<file path="src/rtl/bus_seq_pkg.sv">
// ============================================================================
// Module : bus_seq_pkg
// Brief  : Shared state encoding, bus phase codes and CTRL bit map for the
//          6502 bus cycle sequencer.
// Rev    : 1.0 - initial release
// ============================================================================
`default_nettype none

package bus_seq_pkg;

    typedef enum logic [2:0] {
        ST_LATCH = 3'd0,
        ST_ALO   = 3'd1,
        ST_AHI   = 3'd2,
        ST_CTRL  = 3'd3,
        ST_DATA  = 3'd4,
        ST_DONE  = 3'd5
    } state_t;

    localparam logic [2:0] PH_IDLE = 3'd0;
    localparam logic [2:0] PH_ALO  = 3'd1;
    localparam logic [2:0] PH_AHI  = 3'd2;
    localparam logic [2:0] PH_CTRL = 3'd3;
    localparam logic [2:0] PH_DATA = 3'd4;

    localparam int CTRL_RW_BIT   = 0;
    localparam int CTRL_SYNC_BIT = 1;

    // Wait counter never narrower than 4 bits.
    function automatic int wait_cnt_width(input int max_wait);
        return ($clog2(max_wait + 1) < 4) ? 4 : $clog2(max_wait + 1);
    endfunction

endpackage

`default_nettype wire

</file>
<file path="src/rtl/bus_wait_timer.sv">
// ============================================================================
// Module : bus_wait_timer
// Brief  : Saturating wait-cycle counter with clear/enable and a done flag
//          raised once the count reaches MAX_WAIT.
// Rev    : 1.0 - initial release
// ============================================================================
`default_nettype none

module bus_wait_timer
    import bus_seq_pkg::*;
#(
    parameter int MAX_WAIT = 15,
    parameter int CW       = wait_cnt_width(MAX_WAIT)
) (
    input  logic clk,
    input  logic rst_n,
    input  logic i_clr,
    input  logic i_en,
    output logic o_done
);

    localparam logic [CW-1:0] C_MAX = CW'(MAX_WAIT);

    logic [CW-1:0] r_cnt;

    always_ff @(posedge clk or negedge rst_n) begin
        if (!rst_n) begin
            r_cnt <= '0;
        end else if (i_clr) begin
            r_cnt <= '0;
        end else if (i_en && (r_cnt != C_MAX)) begin
            r_cnt <= r_cnt + 1'b1;
        end
    end

    assign o_done = (r_cnt == C_MAX);

endmodule

`default_nettype wire

</file>
<file path="src/rtl/bus_cycle_sequencer.sv">
// ============================================================================
// Module : bus_cycle_sequencer
// Brief  : Frames one 6502 bus cycle onto an 8-bit multiplexed bus plus
//          bidirectional data pins, pacing the core with a step pulse.
//          Optional macro BUS_WAIT_EN enables ext_wait stretching/timeout.
// Rev    : 1.0 - initial release
// ============================================================================
`default_nettype none

module bus_cycle_sequencer
    import bus_seq_pkg::*;
#(
    parameter int MAX_WAIT = 15
) (
    input  logic        clk,
    input  logic        rst_n,
    input  logic        ena,
    input  logic [15:0] core_addr,
    input  logic        core_rw,
    input  logic        core_sync,
    input  logic [7:0]  core_wdata,
    output logic        core_step,
    output logic [7:0]  core_rdata,
    input  logic [7:0]  ext_data_in,
    output logic [7:0]  ext_data_out,
    output logic [7:0]  ext_data_oe,
    input  logic        ext_wait,
    output logic [7:0]  bus_out,
    output logic [2:0]  bus_phase,
    output logic        timeout
);

    state_t      r_state;
    state_t      w_next;

    logic [15:0] r_addr;
    logic        r_rw;
    logic        r_sync;
    logic [7:0]  r_wdata;

    logic        w_load;
    logic [15:0] w_addr;
    logic        w_rw;
    logic        w_sync;
    logic [7:0]  w_wdata;
    logic        w_data_done;

    logic [7:0]  w_bus;
    logic [2:0]  w_ph;
    logic [7:0]  w_oe;
    logic [7:0]  w_dout;
    logic        w_step;

    logic [7:0]  r_bus;
    logic [2:0]  r_ph;
    logic [7:0]  r_oe;
    logic [7:0]  r_dout;
    logic        r_step;
    logic [7:0]  r_rdata;

    // Outputs for the coming state are built from the values the shadow
    // registers will hold, so ALO already shows the freshly captured address.
    assign w_load  = (r_state == ST_LATCH) && ena;
    assign w_addr  = w_load ? core_addr  : r_addr;
    assign w_rw    = w_load ? core_rw    : r_rw;
    assign w_sync  = w_load ? core_sync  : r_sync;
    assign w_wdata = w_load ? core_wdata : r_wdata;

`ifdef BUS_WAIT_EN
    logic w_tmr_done;
    logic r_timeout;

    bus_wait_timer #(
        .MAX_WAIT (MAX_WAIT)
    ) u_wait_timer (
        .clk    (clk),
        .rst_n  (rst_n),
        .i_clr  (r_state == ST_CTRL),
        .i_en   ((r_state == ST_DATA) && ext_wait),
        .o_done (w_tmr_done)
    );

    assign w_data_done = !ext_wait || w_tmr_done;

    always_ff @(posedge clk or negedge rst_n) begin
        if (!rst_n) begin
            r_timeout <= 1'b0;
        end else begin
            r_timeout <= (r_state == ST_DATA) && ext_wait && w_tmr_done;
        end
    end

    assign timeout = r_timeout;
`else
    logic w_unused;

    assign w_unused    = ext_wait | (MAX_WAIT < 0);
    assign w_data_done = 1'b1;
    assign timeout     = 1'b0;
`endif

    always_comb begin
        w_next = r_state;
        case (r_state)
            ST_LATCH: w_next = ena ? ST_ALO : ST_LATCH;
            ST_ALO:   w_next = ST_AHI;
            ST_AHI:   w_next = ST_CTRL;
            ST_CTRL:  w_next = ST_DATA;
            ST_DATA:  w_next = w_data_done ? ST_DONE : ST_DATA;
            ST_DONE:  w_next = ST_LATCH;
            default:  w_next = ST_LATCH;
        endcase
    end

    always_comb begin
        w_bus  = 8'h00;
        w_ph   = PH_IDLE;
        w_oe   = 8'h00;
        w_dout = 8'h00;
        w_step = 1'b0;
        case (w_next)
            ST_ALO: begin
                w_bus = w_addr[7:0];
                w_ph  = PH_ALO;
            end
            ST_AHI: begin
                w_bus = w_addr[15:8];
                w_ph  = PH_AHI;
            end
            ST_CTRL: begin
                w_bus[CTRL_RW_BIT]   = w_rw;
                w_bus[CTRL_SYNC_BIT] = w_sync;
                w_ph                 = PH_CTRL;
                if (!w_rw) begin
                    w_oe   = 8'hFF;
                    w_dout = w_wdata;
                end
            end
            ST_DATA: begin
                w_ph = PH_DATA;
                if (!w_rw) begin
                    w_oe   = 8'hFF;
                    w_dout = w_wdata;
                end
            end
            ST_DONE: w_step = 1'b1;
            default: ;
        endcase
    end

    always_ff @(posedge clk or negedge rst_n) begin
        if (!rst_n) begin
            r_state <= ST_LATCH;
            r_addr  <= 16'h0000;
            r_rw    <= 1'b0;
            r_sync  <= 1'b0;
            r_wdata <= 8'h00;
            r_bus   <= 8'h00;
            r_ph    <= PH_IDLE;
            r_oe    <= 8'h00;
            r_dout  <= 8'h00;
            r_step  <= 1'b0;
            r_rdata <= 8'h00;
        end else begin
            r_state <= w_next;
            r_addr  <= w_addr;
            r_rw    <= w_rw;
            r_sync  <= w_sync;
            r_wdata <= w_wdata;
            r_bus   <= w_bus;
            r_ph    <= w_ph;
            r_oe    <= w_oe;
            r_dout  <= w_dout;
            r_step  <= w_step;
            if ((r_state == ST_DATA) && w_data_done && r_rw) begin
                r_rdata <= ext_data_in;
            end
        end
    end

    assign core_step    = r_step;
    assign core_rdata   = r_rdata;
    assign ext_data_out = r_dout;
    assign ext_data_oe  = r_oe;
    assign bus_out      = r_bus;
    assign bus_phase    = r_ph;

endmodule

`default_nettype wire
</file>
<file path="config.mk">
export PLATFORM = asap7
export DESIGN_NAME = bus_cycle_sequencer
export DESIGN_NICKNAME = d
export VERILOG_FILES = /design/src/rtl/bus_seq_pkg.sv /design/src/rtl/bus_wait_timer.sv /design/src/rtl/bus_cycle_sequencer.sv
export SDC_FILE = /design/constraint.sdc
export NUM_CORES = 1
export LEC_CHECK = 0
export BUFFER_PORTS_ARGS = -buffer_cell BUFx2_ASAP7_75t_R
export CAP_MARGIN = 25
export CELL_PAD_IN_SITES_DETAIL_PLACEMENT = 2
export CELL_PAD_IN_SITES_GLOBAL_PLACEMENT = 2
export CORE_MARGIN = 1.5
export CORE_UTILIZATION = 36
export CORNER = BC
export DETAILED_ROUTE_END_ITERATION = 8
export PLACE_DENSITY = 0.94
export SYNTH_ARGS = -nofsm -noshare
export SYNTH_HDL_FRONTEND = slang
export SYNTH_SLANG_ARGS = --single-unit
export TNS_END_PERCENT = 20
</file>
<file path="constraint.sdc">
# times in ps, capacitances in fF
create_clock -name clk -period 322 [get_ports clk]
set_input_delay 32.2 -clock clk [delete_from_list [all_inputs] [get_ports clk]]
set_output_delay 32.2 -clock clk [all_outputs]
set_load 2 [all_outputs]
</file>
==> results of run 1 <==
[area by class of cell]
type / instances / area share
clock buffer: 7 / 0.0151
timing repair buffer: 92 / 0.165
clock inverter: 1 / 0.00180
inverter: 50 / 0.0547
tap: 66 / 0.0475
tie: 50 / 0.0540
sequential: 49 / 0.458
multi-input combinational: 85 / 0.203
[worst min path at each step]
| stage | cells past startpoint | slack [ps] | startpoint | to |
|---|---|---|---|---|
| after CTS | 2 | 0.4 | core_addr[4] | bus_out[4] |
| after global placement | 2 | 43 | r_wdata[4] | ext_data_out[4] |
| final | 2 | 2 | core_wdata[5] | r_wdata[5] |
| after global routing | 2 | -0.4 | core_wdata[5] | r_wdata[5] |
| after floorplan | 0 | 15 | rst_n | bus_out[0] |
| after detailed placement | 2 | 43 | r_wdata[5] | ext_data_out[5] |
[power breakdown]
group	leakage, uW	total [uW]	switching [uW]	internal [uW]
Sequential	0.00556	429	50.9	378
Clock	0.000462	112	71.2	41.0
Combinational	0.0114	485	233	253
[sequential cells by signal (all words and copies together), names as in the netlist]
name	count
bus_out	8
bus_phase	2
core_rdata	8
core_step	1
ext_data_oe	1
ext_data_out	8
r_addr	8
r_rw	1
r_state	3
r_sync	1
r_wdata	8
[per-layer routing]
metal / vias to the layer above / GRT usage
M7: - / 0
M6: 0 / 0
M5: 0 / 0.0219
M4: 47 / 0.0229
M3: 106 / 0.118
M2: 1174 / 0.105
M1: 822 / -
[metrics by stage]
step | instance area (um^2) | total power (uW)
finish | 40.5 | 1030
global route | 40.5 | 1070
CTS | 39.4 | 1030
detailed placement | 38.4 | 923
global placement | 38.4 | 911
floorplan | 32.7 | 818
[logic make-up (layout without fill, tap and decap cells)]
group	Yosys count	count (layout)
compound gates	37	37
flops	49	49
xor+xnor	1	1
buf+inv	66	150
other cells	2	50
simple gates	47	47
[cell usage after synthesis, types with 2 or more instances]
library cell   n  share of area
AND2x2         7          0.020
AND3x1        17          0.049
AND4x1         2         0.0067
AO21x1        11          0.031
AO221x1        2         0.0095
AO22x1         6          0.026
BUFx2         11          0.026
BUFx6f         4          0.019
DFFASRHQNx1   49           0.61
INVx1         49          0.070
OA21x2        17          0.057
OR2x2         17          0.049
[cells in the final DEF, fill, tap and decap left out, types with 2 or more instances in the layout]
cell          n
OR2x2        17
DFFASRHQNx1  49
AO22x1        6
INVx3         2
INVx1        49
TIEHIx1      49
AND3x1       17
AO221x1       2
OA21x2       17
BUFx2        98
AND2x2        7
AND4x1        2
AO21x1       11
[repair_timing]
item | 4_1_cts | 5_1_grt
hold endpoints to repair | 5 | 15
hold buffers | 5 | 15
setup buffers | 0 | 0
endpoints found under the setup margin | 0 | 0
==> implementation parameters, run 1 <==
Parameter                              Value

Timing
  Total Neg Setup Slack    0 ps
  Min Clock Period, post-route    194 ps
  Remaining max-slew budget at the tightest pin    0.444
  Final worst path period share    0.602
  Setup repair after global routing missed its margin    false
  Final Hold Slack    1.92 ps
  Worst setup margin    128 ps
  Setup Skew    4.26 ps
  Final count of hold timing violations    0
  Slew at the pin closest to its max-slew limit    178 ps
  Maximum clock frequency    5.16 GHz
  Pins over their slew limit    0
  Final setup viols    0

Clock network
  Clock tree from TritonCTS    done
  Clock buffer count from CTS    5
  Clock root buffer    BUFx2
  Clock sink total    49
  Maximum buffer depth of the clock tree    2
  Clock latency reported for the late side of the worst-skew pair    42 ps
  H-tree Lvls    2
  Resized Gates After CTS    0
  Clock transition at the register clock pins on the worst setup and hold paths after CTS    32 ps

Finish
  Multi-input gate area in the final layout    8.24 um^2
  Final instance count without filler cells    400
  Share of layout cells above drive strength 1    0.434
  N_diodes    0
  Synthesis-to-layout area growth    32.5%
  Final #Nets    371
  Share of the core filled with cells    0.496
  Area taken by flip-flops and latches    18.6 um^2
  Fill cell count    582

Yosys
  Complex-gate fraction of the synthesized area    0.127
  Syn avg cell area    0.151 um^2
  Simple-gate share of the synthesized area    0.137
  Mapped Cells    202
  Synthesized-area fraction occupied by xor and xnor cells    0.00524
  Async S/R FF share, synth    1.00
  Part of the Yosys area used for sequential elements    0.607
  Flip-flop cell with the highest count after synthesis    DFFASRHQNx1
  Netlist cell types    22
  Post-synthesis instance area    30.6 um^2
  Yosys Warn Count    1
  Largest family of logic cells by synthesized area    simple AND/OR/NAND/NOR gates
  Flops & latches, synth    49
  Adder and majority cell fraction of the synthesized area    0

Placed design
  Port Buf Inserts    72
  Placed insts    372
  Total half-perimeter wirelength after legalization and detailed placement    518 um
  RePlAce Congestion    0.527
  Worst setup slack after placement    138 ps

Flow run
  Max cap viols    0

Power and ir drop
  Power per Cell Area    25300 mW/mm^2
  Worst IR Drop VDD    4.11 mV
  Leakage power    0.0174 uW

Worst setup path
  Max FO, Critical Path    26
  Required time of the worst setup path    350 ps
  Kind of end point of the critical path    register
  Buffering stage count on the worst path with inverters included    0
  Worst Reg-to-Reg Cells    3
  Cell type group with the largest total delay on the critical path    simple AND/OR/NAND/NOR gates
  Endpoint of the worst register-to-register path    r_wdata[3]
  Startpoint of the most critical setup path    r_state[2]
  Critical Path End    r_wdata[3]
  Flop-to-flop setup slack    128 ps
  Delay of the slowest critical-path stage    70 ps
  Library cell contributing the largest single delay on the critical path    DFFASRHQNx1
  Number of cells on the critical path    3
  Cell-by-cell listing of the critical path    AND4x2 -> OR2x2 -> OA21x2
  Worst setup SP type    register
  Critical setup path kind    reg -> reg
  Arrival time of data at the critical path endpoint    222 ps
  Source of the worst register-to-register timing path    r_state[2]

GRT
  Largest net degree at the start of global routing    50
  Total routing usage reported by global routing    0.0550
  Wire length of the first global-routing pass    1050 um
  Vias in the first global route    2120
  Remaining Overflow, GRT    0

Detailed routing
  Post-DR vias/cell    5.37
  DR iter-0 viols    33
  Top routing layer in use    M5
  M4 routed WL    61 um
  Wirelength per Cell    1.74 um
  M2 layer wirelength in the final routing    243 um
  Final WL    695 um
  M3 wire length    351 um
  Via count    2149
  DRC    0
  First-pass detailed-route iteration total    4
  Antenna viol nets, final    0

Status
  Outcome    completed

Worst hold path
  Class of the tightest hold or removal check    in -> reg

Floorplanning
  Horizontal extent of the die    12.2 um
  I/O pin cnt    75
  Core box area    81.8 um^2
  Effective utilization at floorplan    0.374
  Die footprint    149 um^2
  Placement row count    33
  Die height    12.2 um
(Power assumes the default switching activity.)
==> run 2, diff against run 1 <==
--- a/config.mk
+++ b/config.mk
@@ -10,10 +10,10 @@
 export CELL_PAD_IN_SITES_DETAIL_PLACEMENT = 2
 export CELL_PAD_IN_SITES_GLOBAL_PLACEMENT = 2
 export CORE_MARGIN = 1.5
-export CORE_UTILIZATION = 36
+export CORE_UTILIZATION = 33
 export CORNER = BC
 export DETAILED_ROUTE_END_ITERATION = 8
-export PLACE_DENSITY = 0.94
+export PLACE_DENSITY = 0.88
 export SYNTH_ARGS = -nofsm -noshare
 export SYNTH_HDL_FRONTEND = slang
 export SYNTH_SLANG_ARGS = --single-unit
==> constraint.sdc (replaced) <==
# times in ps, capacitances in fF
create_clock -name clk -period 190 [get_ports clk]
set_input_delay 19 -clock clk [delete_from_list [all_inputs] [get_ports clk]]
set_output_delay 19 -clock clk [all_outputs]
set_load 2 [all_outputs]
==> run 2 against run 1 <==
  * Design area up 8.3%
  * Sequential power increased by 66%
  * Setup slack got worse by 120 ps
  * Register-to-register slack worse by 120 ps
==> implementation parameters, run 2 (synthesis gave the netlist of run 1 again) <==
Parameter                              Value

Status
  Outcome    completed (unchanged)

Power and ir drop
  Leakage power    0.0196 uW (was 0.0174 uW)
  Worst IR Drop VDD    7.76 mV (was 4.11 mV)
  Power per Cell Area    40500 mW/mm^2 (was 25300 mW/mm^2)
  Total power consumption of the routed design    1780 uW (was 1030 uW)

Worst setup path
  Cell-by-cell listing of the critical path    AND4x2 -> OR2x2 -> OA21x2 (unchanged)
  Max FO, Critical Path    26 (unchanged)
  Kind of end point of the critical path    register (unchanged)
  Library cell contributing the largest single delay on the critical path    DFFASRHQNx1 (unchanged)
  Delay of the slowest critical-path stage    62 ps (was 70 ps)
  Arrival time of data at the critical path endpoint    207 ps (was 222 ps)
  Worst Reg-to-Reg Cells    3 (unchanged)
  Required time of the worst setup path    218 ps (was 350 ps)
  Critical setup path kind    reg -> reg (unchanged)
  Worst setup SP type    register (unchanged)

Timing
  Pins over their slew limit    0 (unchanged)
  Final setup viols    0 (unchanged)
  Final count of hold timing violations    0 (unchanged)
  Min Clock Period, post-route    178 ps (was 194 ps)
  Setup Skew    5.84 ps (was 4.26 ps)
  Maximum clock frequency    5.61 GHz (was 5.16 GHz)
  Slew at the pin closest to its max-slew limit    75.9 ps (was 178 ps)
  Setup repair after global routing missed its margin    false (unchanged)
  Remaining max-slew budget at the tightest pin    0.763 (was 0.444)
  Worst setup margin    11.8 ps (was 128 ps)
  Final worst path period share    0.938 (was 0.602)
  Total Neg Setup Slack    0 ps (unchanged)

Detailed routing
  Wirelength per Cell    1.69 um (was 1.74 um)
  DR iter-0 viols    43 (was 33)
  First-pass detailed-route iteration total    3 (was 4)
  M3 wire length    389 um (was 351 um)
  M2 layer wirelength in the final routing    274 um (was 243 um)
  Post-DR vias/cell    5.09 (was 5.37)
  M4 routed WL    47 um (was 61 um)
  DRC    0 (unchanged)
  Via count    2277 (was 2149)
  Final WL    756 um (was 695 um)
  Antenna viol nets, final    0 (unchanged)

Clock network
  Clock tree from TritonCTS    done (unchanged)
  Clock transition at the register clock pins on the worst setup and hold paths after CTS    31 ps (was 32 ps)
  Clock root buffer    BUFx2 (unchanged)
  Setup repair bufs after CTS    0 (unchanged)
  H-tree Lvls    2 (unchanged)
  Clock buffer count from CTS    5 (unchanged)
  Clock latency reported for the late side of the worst-skew pair    43 ps (was 42 ps)
  Maximum buffer depth of the clock tree    2 (unchanged)
  Clock sink total    49 (unchanged)

Worst hold path
  Worst Hold Depth    3 (was 2)
  Class of the tightest hold or removal check    in -> reg (unchanged)

Finish
  N_diodes    0 (unchanged)
  Final instance count without filler cells    447 (was 400)
  Commonest cells after routing, fill and taps aside    BUFx2 (136), INVx1 (49), DFFASRHQNx1 (49), TIEHIx1 (49) (was BUFx2 (98), INVx1 (49), DFFASRHQNx1 (49), TIEHIx1 (49))
  Leading cell type in the layout, fill and taps excluded    BUFx2 (unchanged)
  Fill cell count    669 (was 582)
  Final #Nets    414 (was 371)
  Share of layout cells above drive strength 1    0.499 (was 0.434)
  Synthesis-to-layout area growth    43.6% (was 32.5%)

Placed design
  Worst setup slack after placement    21.5 ps (was 138 ps)
  Port Buf Inserts    72 (unchanged)
  Total half-perimeter wirelength after legalization and detailed placement    499 um (was 518 um)
  Placed insts    380 (was 372)
  RePlAce Congestion    0.523 (was 0.527)

Floorplanning
  I/O pin cnt    75 (unchanged)
  Effective utilization at floorplan    0.337 (was 0.374)
  Core box area    90.8 um^2 (was 81.8 um^2)
  Placement row count    35 (was 33)
  Die height    12.6 um (was 12.2 um)
  Horizontal extent of the die    12.6 um (was 12.2 um)
  Die footprint    159 um^2 (was 149 um^2)

GRT
  Total routing usage reported by global routing    0.0599 (was 0.0550)
  Wire length of the first global-routing pass    1250 um (was 1050 um)
  Largest net degree at the start of global routing    50 (unchanged)
  Vias in the first global route    2448 (was 2120)
  Remaining Overflow, GRT    0 (unchanged)

Flow run
  Max cap viols    0 (unchanged)
## run 2: changes by cell type in the layout (fill, tap and decap cells not counted), sizes merged
| cell | previous run | this run |
|---|---|---|
| BUF | 99 | 141 |
| INV | 51 | 52 |
## run 2: layout make-up
| cell class | count | area [um^2] | area share |
|---|---|---|---|
| clock inverter | 2 | 0.160 | 0.00365 |
| clock buffer | 6 | 0.539 | 0.0123 |
| tap | 70 | 2.04 | 0.0465 |
| multi-input combinational | 85 | 8.24 | 0.188 |
| inverter | 50 | 2.22 | 0.0505 |
| tie | 50 | 2.19 | 0.0498 |
| timing repair buffer | 135 | 9.96 | 0.227 |
| sequential | 49 | 18.6 | 0.423 |
## run 2: repair_timing
action                                 CTS  global route
endpoints found under the hold margin   84             2
hold buffers                            57             2
gates resized for setup                  0             0
## run 2: report_power, final
group	internal, uW	leakage [uW]	switching [uW]
sequential	640	0.00556	73.7
combinational	452	0.0135	420
clock	66.5	0.000484	124
## run 2: critical path: cells and delay by family (launching register included)
kind / cells / cell delay, ps
AO/OA/AOI/OAI: 1 / 16
AND/OR/NAND/NOR: 2 / 80
flip-flops: 1 / 62
## run 2: stage by stage
stage | hold slack (ps) | util | cell area [um^2]
finish | 2.34 | 0.483 | 43.9
floorplan | 2.10 | - | 32.7
global route | 0.480 | 0.483 | 43.9
detailed placement | 34.8 | 0.428 | 38.9
CTS | 0.212 | 0.482 | 43.8
global placement | 34.4 | 0.428 | 38.9
## run 2: worst paths after layout
path / startpoint / to / slack (ps)
worst max-delay path: r_state[0] / r_addr[15] / 12
worst max register to register: r_state[0] / r_addr[15] / 12
worst min register to register: r_wdata[3] / ext_data_out[3] / 44
worst min-delay path: core_sync / r_sync / 2
max in group asynchronous: rst_n / r_rw / 154
min in group asynchronous: rst_n / bus_phase[0] / 10
## run 2: routing by layer
| metal | up-vias | share of wire | GRT usage |
|---|---|---|---|
| M1 | 908 | - | - |
| M2 | 1214 | 0.36 | 0.116 |
| M3 | 111 | 0.51 | 0.131 |
| M4 | 44 | 0.062 | 0.0184 |
| M5 | 0 | 0.060 | 0.0253 |
| M6 | 0 | 0 | 0 |
| M7 | - | 0 | 0 |
